--- src/rtl/servo_pkg.sv ---
// Shared definitions for the multi-channel servo PWM sweep block:
// direction encodings, default timing constants and a small width helper.
package servo_pkg;

  // Per-channel direction code driven by the tracker/controller logic.
  // Both 00 and 11 mean "hold"; only 01 and 10 move the width.
  typedef enum logic [1:0] {
    DIR_HOLD     = 2'b00,
    DIR_INC      = 2'b01,
    DIR_DEC      = 2'b10,
    DIR_HOLD_ALT = 2'b11
  } dir_e;

  // Default timing: 1 us tick from a 100 MHz clock, 20 ms servo frame,
  // and the usual 0.5 ms / 1.5 ms / 2.5 ms hobby-servo pulse widths.
  localparam int DEF_N_CH      = 2;
  localparam int DEF_PW_W      = 16;
  localparam int DEF_CLK_DIV   = 100;
  localparam int DEF_FRAME_US  = 20000;
  localparam int DEF_MIN_PW    = 500;
  localparam int DEF_MAX_PW    = 2500;
  localparam int DEF_CENTER_PW = 1500;
  localparam int DEF_STEP      = 10;

  // Bit width needed to hold 0..n-1, never less than one bit so that
  // single-channel or divide-by-one builds still get a legal vector.
  function automatic int clog2_min1(input int n);
    return (n > 1) ? $clog2(n) : 1;
  endfunction

endpackage

--- src/rtl/servo_channel.sv ---
// One servo channel: shadow and active pulse-width registers, the per-frame
// step with saturation, the direct-load path and the registered PWM compare.
// The shadow register absorbs every change; the active register only copies
// it at a frame boundary, so the width driving the pin never moves mid-pulse.
module servo_channel
  import servo_pkg::*;
#(
  parameter int PW_W      = DEF_PW_W,
  parameter int MIN_PW    = DEF_MIN_PW,
  parameter int MAX_PW    = DEF_MAX_PW,
  parameter int CENTER_PW = DEF_CENTER_PW,
  parameter int STEP      = DEF_STEP
) (
  input  logic            clk,
  input  logic            rst_n,
  input  logic            en,
  input  logic            frame_boundary,
  input  logic [PW_W-1:0] frame_cnt,
  input  logic [1:0]      dir,
  input  logic            load,
  input  logic [PW_W-1:0] load_val,
  output logic            servo,
  output logic [PW_W-1:0] active_pw,
  output logic            at_min,
  output logic            at_max
);

  // Constants in the operating width and in the one-bit-wider width used
  // for step arithmetic, so an increment or decrement can never wrap.
  localparam logic [PW_W-1:0] MIN_L    = PW_W'(MIN_PW);
  localparam logic [PW_W-1:0] MAX_L    = PW_W'(MAX_PW);
  localparam logic [PW_W-1:0] CENTER_L = PW_W'(CENTER_PW);
  localparam logic [PW_W:0]   MIN_X    = (PW_W+1)'(MIN_PW);
  localparam logic [PW_W:0]   MAX_X    = (PW_W+1)'(MAX_PW);
  localparam logic [PW_W:0]   STEP_X   = (PW_W+1)'(STEP);

  logic [PW_W-1:0] shadow_q, shadow_d;
  logic [PW_W-1:0] active_q, active_d;
  logic            servo_q,  servo_d;

  logic [PW_W:0]   shadow_x;
  logic [PW_W:0]   inc_x;
  logic [PW_W:0]   dec_x;
  logic [PW_W-1:0] stepped;
  logic [PW_W-1:0] load_clamped;

  // Candidate next shadow width: the DIR step, saturated at MIN/MAX.
  always_comb begin
    shadow_x = {1'b0, shadow_q};
    inc_x    = shadow_x + STEP_X;
    dec_x    = shadow_x - STEP_X;
    stepped  = shadow_q;
    case (dir_e'(dir))
      DIR_INC: begin
        stepped = (inc_x > MAX_X) ? MAX_L : inc_x[PW_W-1:0];
      end
      DIR_DEC: begin
        // A set top bit means the subtraction went below zero.
        stepped = (dec_x[PW_W] || (dec_x < MIN_X)) ? MIN_L : dec_x[PW_W-1:0];
      end
      default: begin
        stepped = shadow_q;
      end
    endcase
  end

  // Requested direct-load width, clamped into the legal servo range.
  always_comb begin
    load_clamped = load_val;
    if (load_val < MIN_L) begin
      load_clamped = MIN_L;
    end else if (load_val > MAX_L) begin
      load_clamped = MAX_L;
    end
  end

  // Next-state selection: boundary promotes shadow to active and steps the
  // shadow; a load on the same cycle overrides the step for this channel.
  always_comb begin
    shadow_d = shadow_q;
    active_d = active_q;
    if (frame_boundary) begin
      active_d = shadow_q;
      shadow_d = stepped;
    end
    if (load) begin
      shadow_d = load_clamped;
    end
    // Registered compare: output is high while the tick count is below
    // the active width, so high time equals the width in ticks.
    servo_d = en && (frame_cnt < active_q);
  end

  // Channel state registers with asynchronous reset to the centre width.
  always_ff @(posedge clk or negedge rst_n) begin
    if (!rst_n) begin
      shadow_q <= CENTER_L;
      active_q <= CENTER_L;
      servo_q  <= 1'b0;
    end else begin
      shadow_q <= shadow_d;
      active_q <= active_d;
      servo_q  <= servo_d;
    end
  end

  assign servo     = servo_q;
  assign active_pw = active_q;
  assign at_min    = (active_q == MIN_L);
  assign at_max    = (active_q == MAX_L);

endmodule

--- src/rtl/servo_pwm_sweep.sv ---
// Multi-channel hobby-servo PWM generator. A shared prescaler produces a
// 1-tick strobe, a shared frame counter walks 0..FRAME_US-1 on those ticks,
// and each channel compares the frame count against its own active width.
// Widths ramp once per frame according to DIR, or are loaded directly.
module servo_pwm_sweep
  import servo_pkg::*;
#(
  parameter int N_CH      = DEF_N_CH,
  parameter int PW_W      = DEF_PW_W,
  parameter int CLK_DIV   = DEF_CLK_DIV,
  parameter int FRAME_US  = DEF_FRAME_US,
  parameter int MIN_PW    = DEF_MIN_PW,
  parameter int MAX_PW    = DEF_MAX_PW,
  parameter int CENTER_PW = DEF_CENTER_PW,
  parameter int STEP      = DEF_STEP
) (
  input  logic                        CLK,
  input  logic                        RST_N,
  input  logic                        EN,
  input  logic [2*N_CH-1:0]           DIR,
  input  logic                        LOAD,
  input  logic [clog2_min1(N_CH)-1:0] LOAD_CH,
  input  logic [PW_W-1:0]             LOAD_VAL,
  output logic [N_CH-1:0]             SERVO,
  output logic [PW_W*N_CH-1:0]        PULSE_WIDTH,
  output logic [N_CH-1:0]             AT_MIN,
  output logic [N_CH-1:0]             AT_MAX,
  output logic                        FRAME_START
);

  localparam int              CH_W       = clog2_min1(N_CH);
  localparam int              PRESC_W    = clog2_min1(CLK_DIV);
  localparam logic [PRESC_W-1:0] PRESC_LAST = PRESC_W'(CLK_DIV - 1);
  localparam logic [PW_W-1:0] FRAME_LAST = PW_W'(FRAME_US - 1);

  // Reject parameter sets where the width ordering or counter range breaks.
  if (!((N_CH >= 1) && (CLK_DIV >= 1) &&
        (MIN_PW <= CENTER_PW) && (CENTER_PW <= MAX_PW) &&
        (MAX_PW < FRAME_US) &&
        (longint'(FRAME_US) < (longint'(1) << PW_W)))) begin : g_bad_params
    $error("servo_pwm_sweep: need MIN_PW<=CENTER_PW<=MAX_PW<FRAME_US<2**PW_W");
  end

  logic [PRESC_W-1:0] presc_q,       presc_d;
  logic [PW_W-1:0]    frame_cnt_q,   frame_cnt_d;
  logic               frame_start_q, frame_start_d;
  logic               tick;
  logic               boundary;
  logic [N_CH-1:0]    load_hit;

  // Shared timebase: prescaler tick, frame counter and boundary detect.
  // With EN low both counters are parked at zero so re-enabling starts
  // a fresh frame, and no boundary (hence no width step) can occur.
  always_comb begin
    presc_d     = presc_q;
    frame_cnt_d = frame_cnt_q;
    tick        = 1'b0;
    boundary    = 1'b0;
    if (!EN) begin
      presc_d     = '0;
      frame_cnt_d = '0;
    end else begin
      if (presc_q == PRESC_LAST) begin
        presc_d = '0;
        tick    = 1'b1;
      end else begin
        presc_d = presc_q + 1'b1;
      end
      if (tick) begin
        if (frame_cnt_q == FRAME_LAST) begin
          frame_cnt_d = '0;
          boundary    = 1'b1;
        end else begin
          frame_cnt_d = frame_cnt_q + 1'b1;
        end
      end
    end
    frame_start_d = boundary;
  end

  // Timebase registers; FRAME_START lands with the counter's return to 0.
  always_ff @(posedge CLK or negedge RST_N) begin
    if (!RST_N) begin
      presc_q       <= '0;
      frame_cnt_q   <= '0;
      frame_start_q <= 1'b0;
    end else begin
      presc_q       <= presc_d;
      frame_cnt_q   <= frame_cnt_d;
      frame_start_q <= frame_start_d;
    end
  end

  assign FRAME_START = frame_start_q;

  // One channel per servo; a load selector that matches no channel index
  // (LOAD_CH >= N_CH) simply hits nothing.
  for (genvar gi = 0; gi < N_CH; gi++) begin : g_ch
    assign load_hit[gi] = LOAD && (LOAD_CH == CH_W'(gi));

    servo_channel #(
      .PW_W      (PW_W),
      .MIN_PW    (MIN_PW),
      .MAX_PW    (MAX_PW),
      .CENTER_PW (CENTER_PW),
      .STEP      (STEP)
    ) u_ch (
      .clk            (CLK),
      .rst_n          (RST_N),
      .en             (EN),
      .frame_boundary (boundary),
      .frame_cnt      (frame_cnt_q),
      .dir            (DIR[2*gi +: 2]),
      .load           (load_hit[gi]),
      .load_val       (LOAD_VAL),
      .servo          (SERVO[gi]),
      .active_pw      (PULSE_WIDTH[gi*PW_W +: PW_W]),
      .at_min         (AT_MIN[gi]),
      .at_max         (AT_MAX[gi])
    );
  end

endmodule

--- config.mk ---
export PLATFORM = ihp-sg13g2
export DESIGN_NAME = servo_pwm_sweep
export DESIGN_NICKNAME = d
export VERILOG_FILES = /design/src/rtl/servo_pkg.sv /design/src/rtl/servo_channel.sv /design/src/rtl/servo_pwm_sweep.sv
export SDC_FILE = /design/constraint.sdc
export NUM_CORES = 1
export LEC_CHECK = 0
export BUFFER_PORTS_ARGS = -buffer_cell sg13g2_buf_1
export CAP_MARGIN = 5
export CORE_MARGIN = 22
export CORE_UTILIZATION = 40
export DETAILED_ROUTE_END_ITERATION = 8
export PLACE_DENSITY = 0.63
export SLEW_MARGIN = 20
export SYNTH_ARGS = -nofsm -noshare
export SYNTH_HDL_FRONTEND = slang
export SYNTH_HIERARCHICAL = 1
export SYNTH_SLANG_ARGS = --single-unit
export TNS_END_PERCENT = 50
--- constraint.sdc ---
create_clock -name CLK -period 1.6 [get_ports CLK]
set_input_delay 0.08 -clock CLK [delete_from_list [all_inputs] [get_ports CLK]]
set_output_delay 0.08 -clock CLK [all_outputs]
set_load 0.05 [all_outputs]
--- ihp-sg13g2_excerpts/config.mk ---
# From ihp-sg13g2/config.mk (excerpt)
# A value set with ?= is a default, which the design's own settings replace.
export DONT_USE_CELLS += \
sg13g2_lgcp_1 \
sg13g2_sighold \
sg13g2_slgcp_1 \
sg13g2_dfrbp_2
export IO_PLACER_V ?= Metal2
export IO_PLACER_H ?= Metal3
export MIN_ROUTING_LAYER    ?= Metal2
export MAX_ROUTING_LAYER    ?= Metal5
--- ihp-sg13g2_excerpts/tech.lef ---
# From ihp-sg13g2/lef/sg13g2_tech.lef (excerpt)
LAYER Metal1
  TYPE ROUTING ;
  DIRECTION HORIZONTAL ;
  PITCH 0.42 ;
  WIDTH 0.16 ;
END Metal1
LAYER Metal2
  TYPE ROUTING ;
  DIRECTION VERTICAL ;
  PITCH 0.48 ;
  WIDTH 0.20 ;
END Metal2
LAYER Metal3
  TYPE ROUTING ;
  DIRECTION HORIZONTAL ;
  PITCH 0.42 ;
  WIDTH 0.20 ;
END Metal3
LAYER Metal4
  TYPE ROUTING ;
  DIRECTION VERTICAL ;
  PITCH 0.48 ;
  WIDTH 0.20 ;
END Metal4
LAYER Metal5
  TYPE ROUTING ;
  DIRECTION HORIZONTAL ;
  PITCH 0.42 ;
  WIDTH 0.20 ;
END Metal5
# From ihp-sg13g2/lef/sg13g2_stdcell.lef (excerpt)
SITE CoreSite
  CLASS CORE ;
  SIZE 0.48 BY 3.78 ;
END CoreSite
--- ihp-sg13g2_excerpts/setRC.tcl ---
# From ihp-sg13g2/setRC.tcl (excerpt)
# kohm/um and pF/um, for estimates until the routed wires are extracted.
set_layer_rc -layer Metal2 -resistance 2.53519E-03 -capacitance 1.69121E-04
set_layer_rc -layer Metal3 -resistance 1.54329E-03 -capacitance 1.82832E-04
set_layer_rc -layer Metal4 -resistance 6.31424E-04 -capacitance 1.66454E-04
set_layer_rc -layer Metal5 -resistance 6.84051E-04 -capacitance 8.57431E-05
set_wire_rc -signal -resistance 2.07259E-03 -capacitance 1.73072E-04
set_wire_rc -clock -resistance 2.48603E-03 -capacitance 1.44812E-04
--- ihp-sg13g2_excerpts/cells.lib ---
/* Parts of the Liberty data used for synthesis and timing (excerpt, values as in the source). It
   holds, for a selection of cell families, the type with the most total area after synthesis (run
   1). It also covers part of the worst setup path after layout (run 1). Some of that path's arcs
   have their delay table, in full. Further tables are examples, with their first few index points
   only. Everything else is left out. */
/* ihp-sg13g2/lib/sg13g2_stdcell_typ_1p20V_25C.lib */
library (sg13g2_stdcell_typ_1p20V_25C) {
  delay_model : table_lookup;
  capacitive_load_unit (1,pf);
  leakage_power_unit : "1pW";
  time_unit : "1ns";
  voltage_unit : "1V";
  input_threshold_pct_fall : 50;
  input_threshold_pct_rise : 50;
  nom_temperature : 25;
  nom_voltage : 1.2;
  output_threshold_pct_fall : 50;
  output_threshold_pct_rise : 50;
  slew_lower_threshold_pct_fall : 20;
  slew_lower_threshold_pct_rise : 20;
  slew_upper_threshold_pct_fall : 80;
  slew_upper_threshold_pct_rise : 80;
  operating_conditions (sg13g2_stdcell_typ_1p20V_25C) {
    process : 1;
    temperature : 25;
    voltage : 1.2;
  }
  lu_table_template (TIMING_DELAY_7x7ds1) {
    variable_1 : input_net_transition;
    variable_2 : total_output_net_capacitance;
  }
  power_lut_template (passive_POWER_7x1ds1) {
    variable_1 : input_transition_time;
  }
  cell (sg13g2_dfrbpq_1) {
    area : 48.9888;
    cell_leakage_power : 510.516;
    pin (Q) {
      direction : "output";
      function : "IQ";
    }
    pin (CLK) {
      direction : "input";
      capacitance : 0.00276968;
      internal_power () {
        rise_power (passive_POWER_7x1ds1) {
          index_1 ("0.0186, 0.0966, 0.174");
          values ( \
            "0.0110468, 0.0106605, 0.0106869" \
          );
        }
      }
    }
    pin (D) {
      direction : "input";
      capacitance : 0.00141962;
    }
    pin (RESET_B) {
      direction : "input";
      capacitance : 0.00508666;
    }
    ff (IQ,IQN) {
      clear : "RESET_B'";
      clocked_on : "CLK";
      next_state : "D";
    }
  }
  cell (sg13g2_nand2_1) {
    area : 7.2576;
    cell_leakage_power : 81.2456;
    pin (Y) {
      direction : "output";
      function : "!(A*B)";
      timing () {
        related_pin : "B";
        timing_sense : negative_unate;
        timing_type : combinational;
        cell_fall (TIMING_DELAY_7x7ds1) {
          index_1 ("0.0186, 0.0966, 0.174, 0.3294, 0.6408, 1.263, 2.5074");
          index_2 ("0.001, 0.0234, 0.039, 0.0648, 0.108, 0.18, 0.3");
          values ( \
            "0.0350609, 0.128175, 0.191859, 0.297118, 0.473446, 0.766725, 1.25585", \
            "0.0596944, 0.16506, 0.229528, 0.335047, 0.5114, 0.805367, 1.2942", \
            "0.0739712, 0.196359, 0.264002, 0.370969, 0.547623, 0.84148, 1.33094", \
            "0.0923331, 0.247586, 0.323694, 0.43819, 0.618674, 0.913244, 1.40263", \
            "0.116725, 0.327295, 0.421046, 0.55329, 0.750662, 1.05624, 1.54838", \
            "0.151386, 0.445147, 0.56843, 0.735453, 0.970356, 1.31214, 1.83084", \
            "0.202186, 0.606791, 0.781096, 1.00635, 1.30755, 1.72415, 2.31785" \
          );
        }
      }
    }
    pin (A) {
      direction : "input";
      capacitance : 0.00288593;
    }
    pin (B) {
      direction : "input";
      capacitance : 0.00297812;
    }
  }
  cell (sg13g2_nor2_1) {
    area : 7.2576;
    cell_leakage_power : 82.9235;
    pin (Y) {
      direction : "output";
      function : "!(A+B)";
    }
    pin (A) {
      direction : "input";
      capacitance : 0.00304068;
    }
    pin (B) {
      direction : "input";
      capacitance : 0.00291906;
    }
  }
  cell (sg13g2_nor3_1) {
    area : 9.072;
    pin (Y) {
      direction : "output";
      function : "!(A+B+C)";
      timing () {
        related_pin : "C";
        timing_sense : negative_unate;
        timing_type : combinational;
        cell_rise (TIMING_DELAY_7x7ds1) {
          index_1 ("0.0186, 0.0966, 0.174, 0.3294, 0.6408, 1.263, 2.5074");
          index_2 ("0.001, 0.0234, 0.039, 0.0648, 0.108, 0.18, 0.3");
          values ( \
            "0.05497, 0.255903, 0.392517, 0.618077, 0.995398, 1.62475, 2.67217", \
            "0.079928, 0.28532, 0.42247, 0.648649, 1.02742, 1.6559, 2.70405", \
            "0.0963977, 0.315647, 0.452484, 0.678887, 1.0568, 1.68655, 2.73439", \
            "0.11943, 0.375461, 0.516709, 0.74326, 1.12112, 1.75048, 2.79877", \
            "0.152682, 0.473243, 0.633798, 0.873176, 1.25466, 1.88333, 2.93113", \
            "0.200094, 0.611651, 0.809913, 1.09075, 1.50509, 2.14683, 3.19143", \
            "0.268871, 0.802406, 1.05985, 1.41127, 1.91209, 2.6306, 3.7215" \
          );
        }
      }
    }
    pin (A) {
      direction : "input";
      capacitance : 0.00301098;
    }
    pin (B) {
      direction : "input";
      capacitance : 0.00302226;
    }
    pin (C) {
      direction : "input";
      capacitance : 0.00289876;
    }
  }
  cell (sg13g2_o21ai_1) {
    area : 9.072;
    cell_leakage_power : 126.64;
    pin (Y) {
      direction : "output";
      function : "!((A1+A2)*B1)";
    }
    pin (A1) {
      direction : "input";
      capacitance : 0.00337155;
    }
    pin (A2) {
      direction : "input";
      capacitance : 0.0033406;
    }
    pin (B1) {
      direction : "input";
      capacitance : 0.00320963;
    }
  }
  cell (sg13g2_or3_2) {
    area : 14.5152;
    pin (X) {
      direction : "output";
      function : "(A+B+C)";
      timing () {
        related_pin : "C";
        timing_sense : positive_unate;
        timing_type : combinational;
        cell_fall (TIMING_DELAY_7x7ds1) {
          index_1 ("0.0186, 0.0966, 0.174, 0.3294, 0.6408, 1.263, 2.5074");
          index_2 ("0.001, 0.0468, 0.078, 0.1296, 0.216, 0.36, 0.6");
          values ( \
            "0.14715, 0.238257, 0.279294, 0.340483, 0.438591, 0.598889, 0.86539", \
            "0.176926, 0.267841, 0.309214, 0.370601, 0.46869, 0.629068, 0.895195", \
            "0.204113, 0.29589, 0.336976, 0.398735, 0.496968, 0.657509, 0.925375", \
            "0.248011, 0.342316, 0.383738, 0.445965, 0.544819, 0.705832, 0.972236", \
            "0.312144, 0.412089, 0.45431, 0.516736, 0.615186, 0.776284, 1.04263", \
            "0.394661, 0.50913, 0.552469, 0.617019, 0.712587, 0.872706, 1.13856", \
            "0.506949, 0.639821, 0.688314, 0.752884, 0.856087, 1.0158, 1.28081" \
          );
        }
      }
    }
    pin (A) {
      direction : "input";
      capacitance : 0.00258569;
    }
    pin (B) {
      direction : "input";
      capacitance : 0.00252154;
    }
    pin (C) {
      direction : "input";
      capacitance : 0.00239671;
    }
  }
}
# Use of the excerpt's cells after synthesis (run 1)
# synth_cell_usage
lib_cell,n,area_um2
dfrbpq_1,90,4409.0
o21ai_1,76,689.5
nor2_1,71,515.3
nand2_1,70,508.0
nor3_1,36,326.6
or3_2,1,14.5
types not in the excerpt (36),439,4649.7
total,783,11112.6

# Cell delays on the worst setup path of the routed design (run 1)
# Loads are pin plus wire capacitance. Wire resistance can move a delay away from a plain table lookup.
# layout_path_start
path_kind,reg2reg
launch_clock_arrival_ns,0.2988
# layout_arcs
lib_cell,pins,edges,wire_delay_in_ns,in_slew_ns,load_pF,cell_delay_ns
dfrbpq_1,CLK -> Q,rise -> rise,0.0000,0.0307,0.0343,0.2574
nand2b_1,B -> Y,rise -> fall,0.0004,0.1442,0.0199,0.1687
and2_1,B -> X,fall -> fall,0.0003,0.1386,0.0034,0.1164
nor3_1,C -> Y,fall -> rise,0.0000,0.0253,0.0189,0.2179
nand2_1,B -> Y,rise -> fall,0.0006,0.2653,0.0317,0.2650
or3_2,C -> X,fall -> fall,0.0002,0.2109,0.0164,0.2456
o21ai_1,A1 -> Y,fall -> rise,0.0002,0.0630,0.0018,0.0891
# layout_capture
t_arrival_ns,1.6606
required_time_ns,1.7679
setup_slack_ns,0.1073

==> results by group, run 1 <==
Status
  – Outcome: finished, violations left
  – Failing checks: fanout limit

Min path
  – WHS Path Cells: 3
  – Worst min path class: in2reg

Synth
  – Synth area leader: dfrbpq_1
  – Synth Net Count: 808
  – FF+latch count, synth: 90
  – Syn Area/Cell: 14.2 µm²
  – Synth top area cells: dfrbpq_1 40%, o21ai_1 6.2%, nor2_1 4.6%
  – Register area share after synthesis: 39.7%
  – Cells after synthesis: 783
  – Post-synth top area share: 39.7%
  – Post-synthesis cell type count: 42
  – Post-synth top flop: dfrbpq_1
  – Synth Warn #: 5
  – Cell Area, Synth: 11,100 µm²

Power
  – Peak supply drop: 7.85 mV
  – P_leak: 0.921 µW
  – Pwr Density: 508 nW/µm²

Setup path
  – Crit-path max FO: 6
  – Worst-path cell chain: nand2b_1 -> and2_1 -> nor3_1 -> nand2_1 -> or3_2 -> o21ai_1
  – WP data required: 1.77 ns
  – Critical path's top delay family: simple AND/OR/NAND/NOR gates
  – Setup crit start kind: flop
  – WP depth: 6
  – Buf/Inv on CP: 0
  – Critical path class: reg2reg
  – Critical Path Sink Type: flop
  – R2R cell count: 6
  – Slowest cell delay on critical path: 0.27 ns
  – Critical-path top delay cell: nand2_1
  – Worst EP arrival: 1.66 ns

Route
  – DR iter-0 viols: 366
  – Drt total wl: 26.2 mm
  – Vias: 6,292
  – Initial DRT Pass Iterations: 5
  – DR WL/cell: 26.9 µm
  – DRC: 0
  – Via density: 6.47
  – Post-route ant nets: 0

Floorplan
  – Row count: 43
  – Io pins: 64
  – Tapcells: 0
  – Die Height: 211 µm
  – Initial Util: 41.0%
  – Total die area: 44,400 µm²
  – Chip Width: 211 µm
  – Core area: 27,100 µm²

Placed design
  – GPL Wtd Cong: 0.538
  – HPWL after detailed placement: 20.7 mm
  – Port Buf Inserts: 63
  – Setup WS pre-CTS: -0.0117 ns

STA
  – Fin crit period: 1.49 ns
  – Max Fclk: 670 MHz
  – Slew HR: 86.0%
  – Skew final: 0.00976 ns
  – Unrepaired setup endpoints after global routing: yes
  – Worst-Margin Slew: 0.351 ns
  – Slew Limit Fails: 0
  – Worst setup margin: 0.107 ns
  – Final period util: 93.3%
  – Final Hold Vio Count: 0
  – Setup violators final: 0
  – Max-fanout violation count: 1

Clock tree
  – Hold buffers post-CTS: 0
  – Clk sinks: 90
  – CTS tree: done
  – TritonCTS Buffers: 17
  – Clk buf depth: 2
  – Root buffer cell: buf_8
  – H-tree levels: 4
  – Clock Pin Slew Worst Setup and Hold Paths: 0.03 ns
  – Worst skew pair latency: 0.30 ns

GRT
  – First-pass GRT wire length: 40.5 mm
  – GRT Residual Overflow: 0
  – Initial antenna violation count: 0
  – Gr usage total: 7.84%
  – Largest net degree at the start of global routing: 17
  – Number of global-route vias before repair: 6,273

Cells and area
  – Finished Core Util: 48.6%
  – Commonest non-fill, non-tap cells in the layout: 176 x buf_1, 85 x dfrbpq_1, 76 x o21ai_1, 70 x nor2_1, 64 x nand2_1
  – Most common cell after layout, fill and taps aside: buf_1
  – Layout cell share with drive strength beyond 1: 7.50%
  – Nets: 985
  – Layout area overhead: 18.5%
  – Antenna cells: 0

Run
  – Number of max-cap violations: 0
routing by layer:
layer	global-route usage (%)	routed length, µm	vias up
Metal1	-	-	3223
Metal2	19.6	13800	2926
Metal3	12.4	11400	139
Metal4	0.160	899	4
Metal5	0	16	-
synthesized netlist by cell type (all sizes together), types with 19 or more instances:
| cell type | count |
|---|---|
| nor2 | 72 |
| dfrbpq | 90 |
| nand2b | 26 |
| nand3 | 43 |
| nor3 | 37 |
| nor4 | 20 |
| nor2b | 26 |
| o21ai | 76 |
| nand4 | 27 |
| buf | 26 |
| a221oi | 20 |
| nand2 | 72 |
| inv | 55 |
| a21oi | 50 |
| and2 | 19 |
report_power, final:
group	internal [µW]	switching, µW	total, µW
registers	3210	139	3350
logic	383	645	1030
clock network	1570	739	2310
total	5160	1520	6690
stage by stage:
step | power (µW) | setup TNS [ns] | hold slack [ns] | cell area (µm²) | std cells
floorplan | 4040 | 0 | 0.161 | 11100 | 783
global placement | 4360 | 0 | 0.264 | 12100 | 930
detailed placement | 4360 | -0.0290 | 0.265 | 12100 | 930
CTS | 6690 | 0 | 0.0333 | 13000 | 964
global route | 6930 | -0.0990 | 0.0383 | 13200 | 973
finish | 6690 | 0 | 0.0477 | 13200 | 973
worst paths after layout:
path | start | endpoint | slack, ns
max | g_ch[0].u_ch/shadow_q[10] | g_ch[0].u_ch/shadow_q[1] | 0.11
min | LOAD_VAL[5] | g_ch[1].u_ch/shadow_q[5] | 0.05
max reg2reg | g_ch[0].u_ch/shadow_q[10] | g_ch[0].u_ch/shadow_q[1] | 0.11
min reg2reg | presc_q[0] | presc_q[0] | 0.27
max in group asynchronous | RST_N | g_ch[1].u_ch/active_pw[2] | 0.90
min in group asynchronous | RST_N | g_ch[1].u_ch/shadow_q[1] | 0.27
registers in the layout (all words and copies together), names as in the netlist:
register and cells:
FRAME_START 1, g_ch.u_ch/active_pw 32, presc_q 7, g_ch.u_ch/servo 2, frame_cnt_q 16, g_ch.u_ch/shadow_q 32
cell families after synthesis:
group                     after synthesis  synth area share, %
AOI/OAI and AO/OA                     178                 16.4
xor gates and xnor gates               35                 4.57
buffers and inverters                  82                 5.39
DFF                                    90                 39.7
muxes                                  13                 2.12
and+or+nand+nor                       385                 31.9
tightest hold or removal path, stage by stage:
cell,delay (ns)
buf_1,0.10
a21oi_1,0.09
a221oi_1,0.04
what timing repair did:
action,4_1_cts,5_1_grt
setup buffers,2,10
setup endpoints to repair,12,56
resized for setup,0,28
pin swaps,2,7
cell type report:
cell class,count,area [µm²]
Clock inverter,6,32.7
Inverter,55,303
Sequential cell,90,4420
Clock buffer,26,815
Multi-Input combinational cell,611,6190
Timing Repair Buffer,185,1410
Fill cell,1661,13900
No activity file was read; power rests on OpenSTA's default activity.
==> inputs of run 2 (changes only) <==
PLACE_DENSITY = default   (was 0.63)
PLACE_DENSITY_LB_ADDON = 0.15   (was default)
==> run 2 against run 1 <==
Effect of this change:
- the flow still finishes with violations (fanout limit)
- sequential power about the same
- first-iteration DRC count increased by 10%
- clock skew increased by 0.0047 ns
- worst hold slack got worse by 0.011 ns
- cell area increased by 1.6%
- register-to-register slack got worse by 0.09 ns
- utilization increased by 0.76 points
- critical path depth increased by 5
- clock power about the same
- non-clock buffer count increased by 6
- sequential share of layout area decreased by 0.50 points
- wire length increased by 6.0%
- critical endpoint is now g_ch[1].u_ch/shadow_q[3]
==> results by group, run 2 (synthesis gave the netlist of run 1 again) <==
Status
  – Outcome: finished, violations left
  – Failing checks: fanout limit

Power
  – Clock share of power: 34.5%
  – P_leak: 0.910 µW
  – Internal cell power: 5170 µW
  – Peak supply drop: 13.0 mV
  – P_sw: 1560 µW
  – Pwr Total: 6730 µW
  – Pwr Density: 503 nW/µm²
  – Sequential share of power: 50.0%
  – Switching part of the total: 23.2%
  – Gate power share: 15.5%

Route
  – Post-route ant nets: 0
  – DR iter-0 viols: 403
  – Vias: 6,536
  – Via density: 6.68
  – DR WL/cell: 28.4 µm
  – Initial DRT Pass Iterations: 5
  – Drt total wl: 27.7 mm
  – DRC: 0

STA
  – Final Hold Vio Count: 0
  – Final period util: 99.2%
  – Slew Limit Fails: 0
  – Fin crit period: 1.59 ns
  – Slew HR: 87.9%
  – Max Fclk: 630 MHz
  – Setup violators final: 0
  – Worst-Margin Slew: 0.303 ns
  – TNS Setup: 0 ns
  – Skew final: 0.0145 ns
  – Max-fanout violation count: 1
  – Unrepaired setup endpoints after global routing: yes

Run
  – Number of max-cap violations: 0

Setup path
  – WP data required: 1.76 ns
  – Critical Path Sink Type: flop
  – Critical path class: reg2reg
  – Setup crit start kind: flop
  – Worst EP arrival: 1.75 ns
  – Crit-path max FO: 7

GRT
  – GRT Residual Overflow: 0
  – First-pass GRT wire length: 43.2 mm
  – Gr usage total: 8.31%
  – Number of global-route vias before repair: 6,506
  – Largest net degree at the start of global routing: 17
  – Initial antenna violation count: 0

Cells and area
  – Area taken by multi-input logic gates: 6250 µm²
  – FILL cells: 1,656
  – Layout cell share with drive strength beyond 1: 9.30%
  – Commonest non-fill, non-tap cells in the layout: 175 x buf_1, 84 x dfrbpq_1, 76 x o21ai_1, 66 x nor2_1, 62 x nand2_1
  – Antenna cells: 0
  – Layout area overhead: 20.3%
  – FF+latch area: 4420 µm²
  – Nets: 991
  – Most common cell after layout, fill and taps aside: buf_1

Placed design
  – GPL Wtd Cong: 0.547
  – Port Buf Inserts: 63
  – HPWL after detailed placement: 22.0 mm

Clock tree
  – Hold buffers post-CTS: 0
  – Clk buf depth: 2
  – Worst skew pair latency: 0.30 ns
  – TritonCTS Buffers: 17
  – Clk sinks: 90
  – H-tree levels: 4
  – Root buffer cell: buf_8
  – Clock Pin Slew Worst Setup and Hold Paths: 0.03 ns
  – CTS tree: done

Floorplan
  – Io pins: 64
  – Total die area: 44,400 µm²
  – Core area: 27,100 µm²
  – Row count: 43
  – Initial Util: 41.0%
  – Tapcells: 0
  – Chip Width: 211 µm
  – Die Height: 211 µm

Min path
  – Worst min path class: in2reg
==> run 2: repair_timing <==
item / CTS / global route
gates resized for setup: 2 / 51
setup buffers: 0 / 11
pin swaps: 2 / 15
setup endpoints to repair: 4 / 50
hold endpoints to repair: 0 / 0
==> run 2: cell type report <==
class,instances,area share [%]
Clock buffer,25,6.04
Timing Repair Buffer,191,11.7
Sequential cell,90,33.1
Multi-Input combinational cell,611,46.7
Inverter,55,2.27
Clock inverter,6,0.244
==> run 2: critical path: stages, from the launching register on <==
cell	delay, ns
dfrbpq_1	0.18
nand2b_1	0.10
nor4_2	0.15
nand3_1	0.14
nor3_2	0.22
o21ai_1	0.13
buf_1	0.10
nand2_2	0.08
buf_1	0.11
nand4_1	0.11
o21ai_1	0.08
a221oi_1	0.06
==> run 2: worst paths after layout <==
| path | startpoint | end | cells after the start | slack, ns |
|---|---|---|---|---|
| min in group asynchronous | RST_N | g_ch[0].u_ch/shadow_q[4] | 1 | 0.14 |
| setup reg to reg | frame_cnt_q[7] | g_ch[1].u_ch/shadow_q[3] | 11 | 0.01 |
| max in group asynchronous | RST_N | g_ch[1].u_ch/active_pw[9] | 3 | 0.92 |
| setup / recovery | frame_cnt_q[7] | g_ch[1].u_ch/shadow_q[3] | 11 | 0.01 |
| hold / removal | EN | presc_q[3] | 3 | 0.04 |
| hold reg to reg | presc_q[0] | presc_q[0] | 1 | 0.28 |
==> run 2: power groups by stage <==
stage / registers (µW) / clock network, µW / logic [µW]
5_1_grt: 3380 / 2450 / 1150
3_3_place_gp: 3390 / 0 / 975
6_report: 3360 / 2320 / 1040
2_1_floorplan: 3340 / 0 / 701
4_1_cts: 3360 / 2350 / 991
3_5_place_dp: 3390 / 0 / 984
==> run 2: through the flow <==
stage	cell area, µm²	setup WS [ns]	util (%)	instances	hold slack [ns]
detailed placement	12200	-0.000378	44.9	936	0.266
finish	13400	0.0124	49.4	978	0.0365
CTS	13000	0.0160	48.1	967	0.0175
global placement	12200	-0.0112	44.9	936	0.258
global route	13400	-0.111	49.4	978	0.0142
floorplan	11100	0.00669	-	783	0.161
==> run 2: per-layer routing <==
layer	GRT usage, %	vias up	routed length, µm
Metal4	0.170	8	1330
Metal2	21.1	3034	14500
Metal3	12.9	246	11900
Metal5	0	-	37
Metal1	-	3248	-
==> inputs of run 3 (changes only) <==
clock period = 1.8 ns   (was 1.6 ns; I/O delays follow)
==> run 3 against run 2 <==
Effect of this change:
- the flow still finishes with violations (fanout limit)
- die area unchanged
- total power decreased by 13%
- cell count decreased by 5.3%
- worst hold slack improved by 0.019 ns
- first-iteration DRC count increased by 15%
- register-to-register slack improved by 0.14 ns
- wire length decreased by 4.5%
- critical path type unchanged
- highest routed layer is now Metal4
==> results by group, run 3 (synthesis gave the netlist of run 1 again) <==
Status
  – Outcome: finished, violations left
  – Failing checks: fanout limit

GRT
  – Largest net degree at the start of global routing: 17
  – Metal4 usage: 0.0399%
  – Number of global-route vias before repair: 6,216
  – GR Layer Usage Metal3: 12.4%
  – Initial antenna violation count: 0
  – First-pass GRT wire length: 41.9 mm
  – Metal2 Use GR: 20.6%
  – Gr usage total: 8.05%
  – GR peak layer: Metal2
  – GRT Residual Overflow: 0

Setup path
  – R2R cell count: 11
  – R2r setup slk: 0.15 ns
  – Critical path class: reg2reg
  – Setup crit start kind: flop
  – Worst-path cell chain: nand2_1 -> nor4_2 -> nand3_1 -> nor3_2 -> buf_2 -> o21ai_1 -> inv_1 -> nor2_2 -> buf_1 -> nor3_1 -> or4_1
  – Worst EP arrival: 1.83 ns
  – WP data required: 1.98 ns
  – Crit-path max FO: 8
  – R2R Path End: g_ch[1].u_ch/shadow_q[7]
  – Slowest cell delay on critical path: 0.18 ns
  – Critical Path Sink Type: flop
  – Buf/Inv on CP: 3
  – Critical-path top delay cell: dfrbpq_1
  – Origin of the critical flop-to-flop path: frame_cnt_q[3]
  – Critical path's top delay family: simple AND/OR/NAND/NOR gates

Clock tree
  – H-tree levels: 4
  – Hold buffers post-CTS: 0
  – Worst skew pair latency: 0.30 ns
  – Clock Pin Slew Worst Setup and Hold Paths: 0.03 ns
  – Root buffer cell: buf_8
  – CTS tree: done
  – TritonCTS Buffers: 17
  – Clk sinks: 90
  – Clk buf depth: 2

Power
  – P_leak: 0.945 µW
  – Pwr Total: 5830 µW
  – Peak supply drop: 5.10 mV
  – Pwr Density: 458 nW/µm²

Floorplan
  – Initial Util: 41.0%
  – Row count: 43
  – Tapcells: 0
  – Chip Width: 211 µm
  – Core area: 27,100 µm²
  – Total die area: 44,400 µm²
  – Die Height: 211 µm
  – Io pins: 64

Route
  – Drt total wl: 26.5 mm
  – DR iter-0 viols: 462
  – Vias: 6,354
  – Post-route ant nets: 0
  – DRC: 0
  – DR WL/cell: 28.6 µm
  – Via density: 6.86
  – Initial DRT Pass Iterations: 4

Placed design
  – Setup WS pre-CTS: 0.0340 ns
  – Placed Instances: 900
  – Port Buf Inserts: 63
  – GPL Wtd Cong: 0.524
  – HPWL after detailed placement: 21.3 mm

Cells and area
  – Commonest non-fill, non-tap cells in the layout: 139 x buf_1, 90 x dfrbpq_1, 76 x o21ai_1, 70 x nor2_1, 69 x nand2_1
  – Antenna cells: 0
  – Layout cell share with drive strength beyond 1: 5.18%
  – Layout area overhead: 14.5%
  – Most common cell after layout, fill and taps aside: buf_1
  – Nets: 947
  – FILL cells: 1,682
  – Finished Layout Cells: 926

STA
  – Slew HR: 87.1%
  – Worst setup margin: 0.152 ns
  – Setup violators final: 0
  – Fin crit period: 1.65 ns
  – Worst-Margin Slew: 0.323 ns
  – Final Hold Vio Count: 0
  – Skew final: 0.00928 ns
  – Final period util: 91.5%
  – Max-fanout violation count: 1
  – Hold slack final: 0.0555 ns
  – TNS Setup: 0 ns
  – Unrepaired setup endpoints after global routing: no
  – Slew Limit Fails: 0
  – Max Fclk: 607 MHz

Min path
  – WHS Path Cells: 3
  – Worst min path class: in2reg
  – Hold path endpoint: g_ch[0].u_ch/shadow_q[0]
  – Min-delay src: LOAD_VAL[0]

Run
  – Number of max-cap violations: 0
==> run 3: cell count changes in the layout (fill, tap and decap cells not counted), sizes merged <==
cell  previous run  this run
buf            216       164
==> run 3: power breakdown <==
part	total, µW	internal [µW]	switching, µW
Sequential	2990	2850	135
Combinational	863	316	548
Clock	1980	1340	637
Total	5830	4510	1320
==> run 3: metrics by stage <==
step                      instance area [µm²]  util (%)
final                                   12700      47.0
after global routing                    12700      47.0
after CTS                               12700      46.8
after detailed placement                11900      43.9
after global placement                  11900      43.9
after floorplan                         11100         -
==> run 3: cell type report <==
cell class	instances	area, µm²	share of cell area (%)
Timing Repair Buffer	147	1100	8.65
Sequential cell	90	4410	34.6
Multi-Input combinational cell	611	6130	48.2
Inverter	55	303	2.38
Clock inverter	6	32.7	0.257
Clock buffer	17	749	5.89
==> run 3: tightest hold or removal path: stages <==
cell and delay [ns]:
buf_1 0.10, a21oi_1 0.09, o21ai_1 0.04
==> run 3: what timing repair did <==
| action | in CTS | in global routing |
|---|---|---|
| endpoints found under the setup margin | 0 | 36 |
| gates resized for setup | 0 | 7 |
| setup buffers | 0 | 3 |
==> run 3: how the worst max path moves through the flow <==
stage,from,endpoint,slack [ns],cells past startpoint
after floorplan,frame_cnt_q[1],g_ch[1].u_ch/shadow_q[10],0.05,11
after global placement,frame_cnt_q[3],g_ch[1].u_ch/active_pw[9],0.02,9
after detailed placement,frame_cnt_q[3],g_ch[1].u_ch/active_pw[9],0.03,9
after CTS,frame_cnt_q[8],g_ch[1].u_ch/active_pw[9],0.02,9
after global routing,presc_q[2],g_ch[1].u_ch/shadow_q[7],0.007,10
final,frame_cnt_q[3],g_ch[1].u_ch/shadow_q[7],0.15,11
==> run 3: routing by layer <==
metal   routed length, µm  vias up
Metal4               1280        0
Metal5                  0        -
Metal2              13700     2955
Metal3              11500      252
Metal1                  -     3147
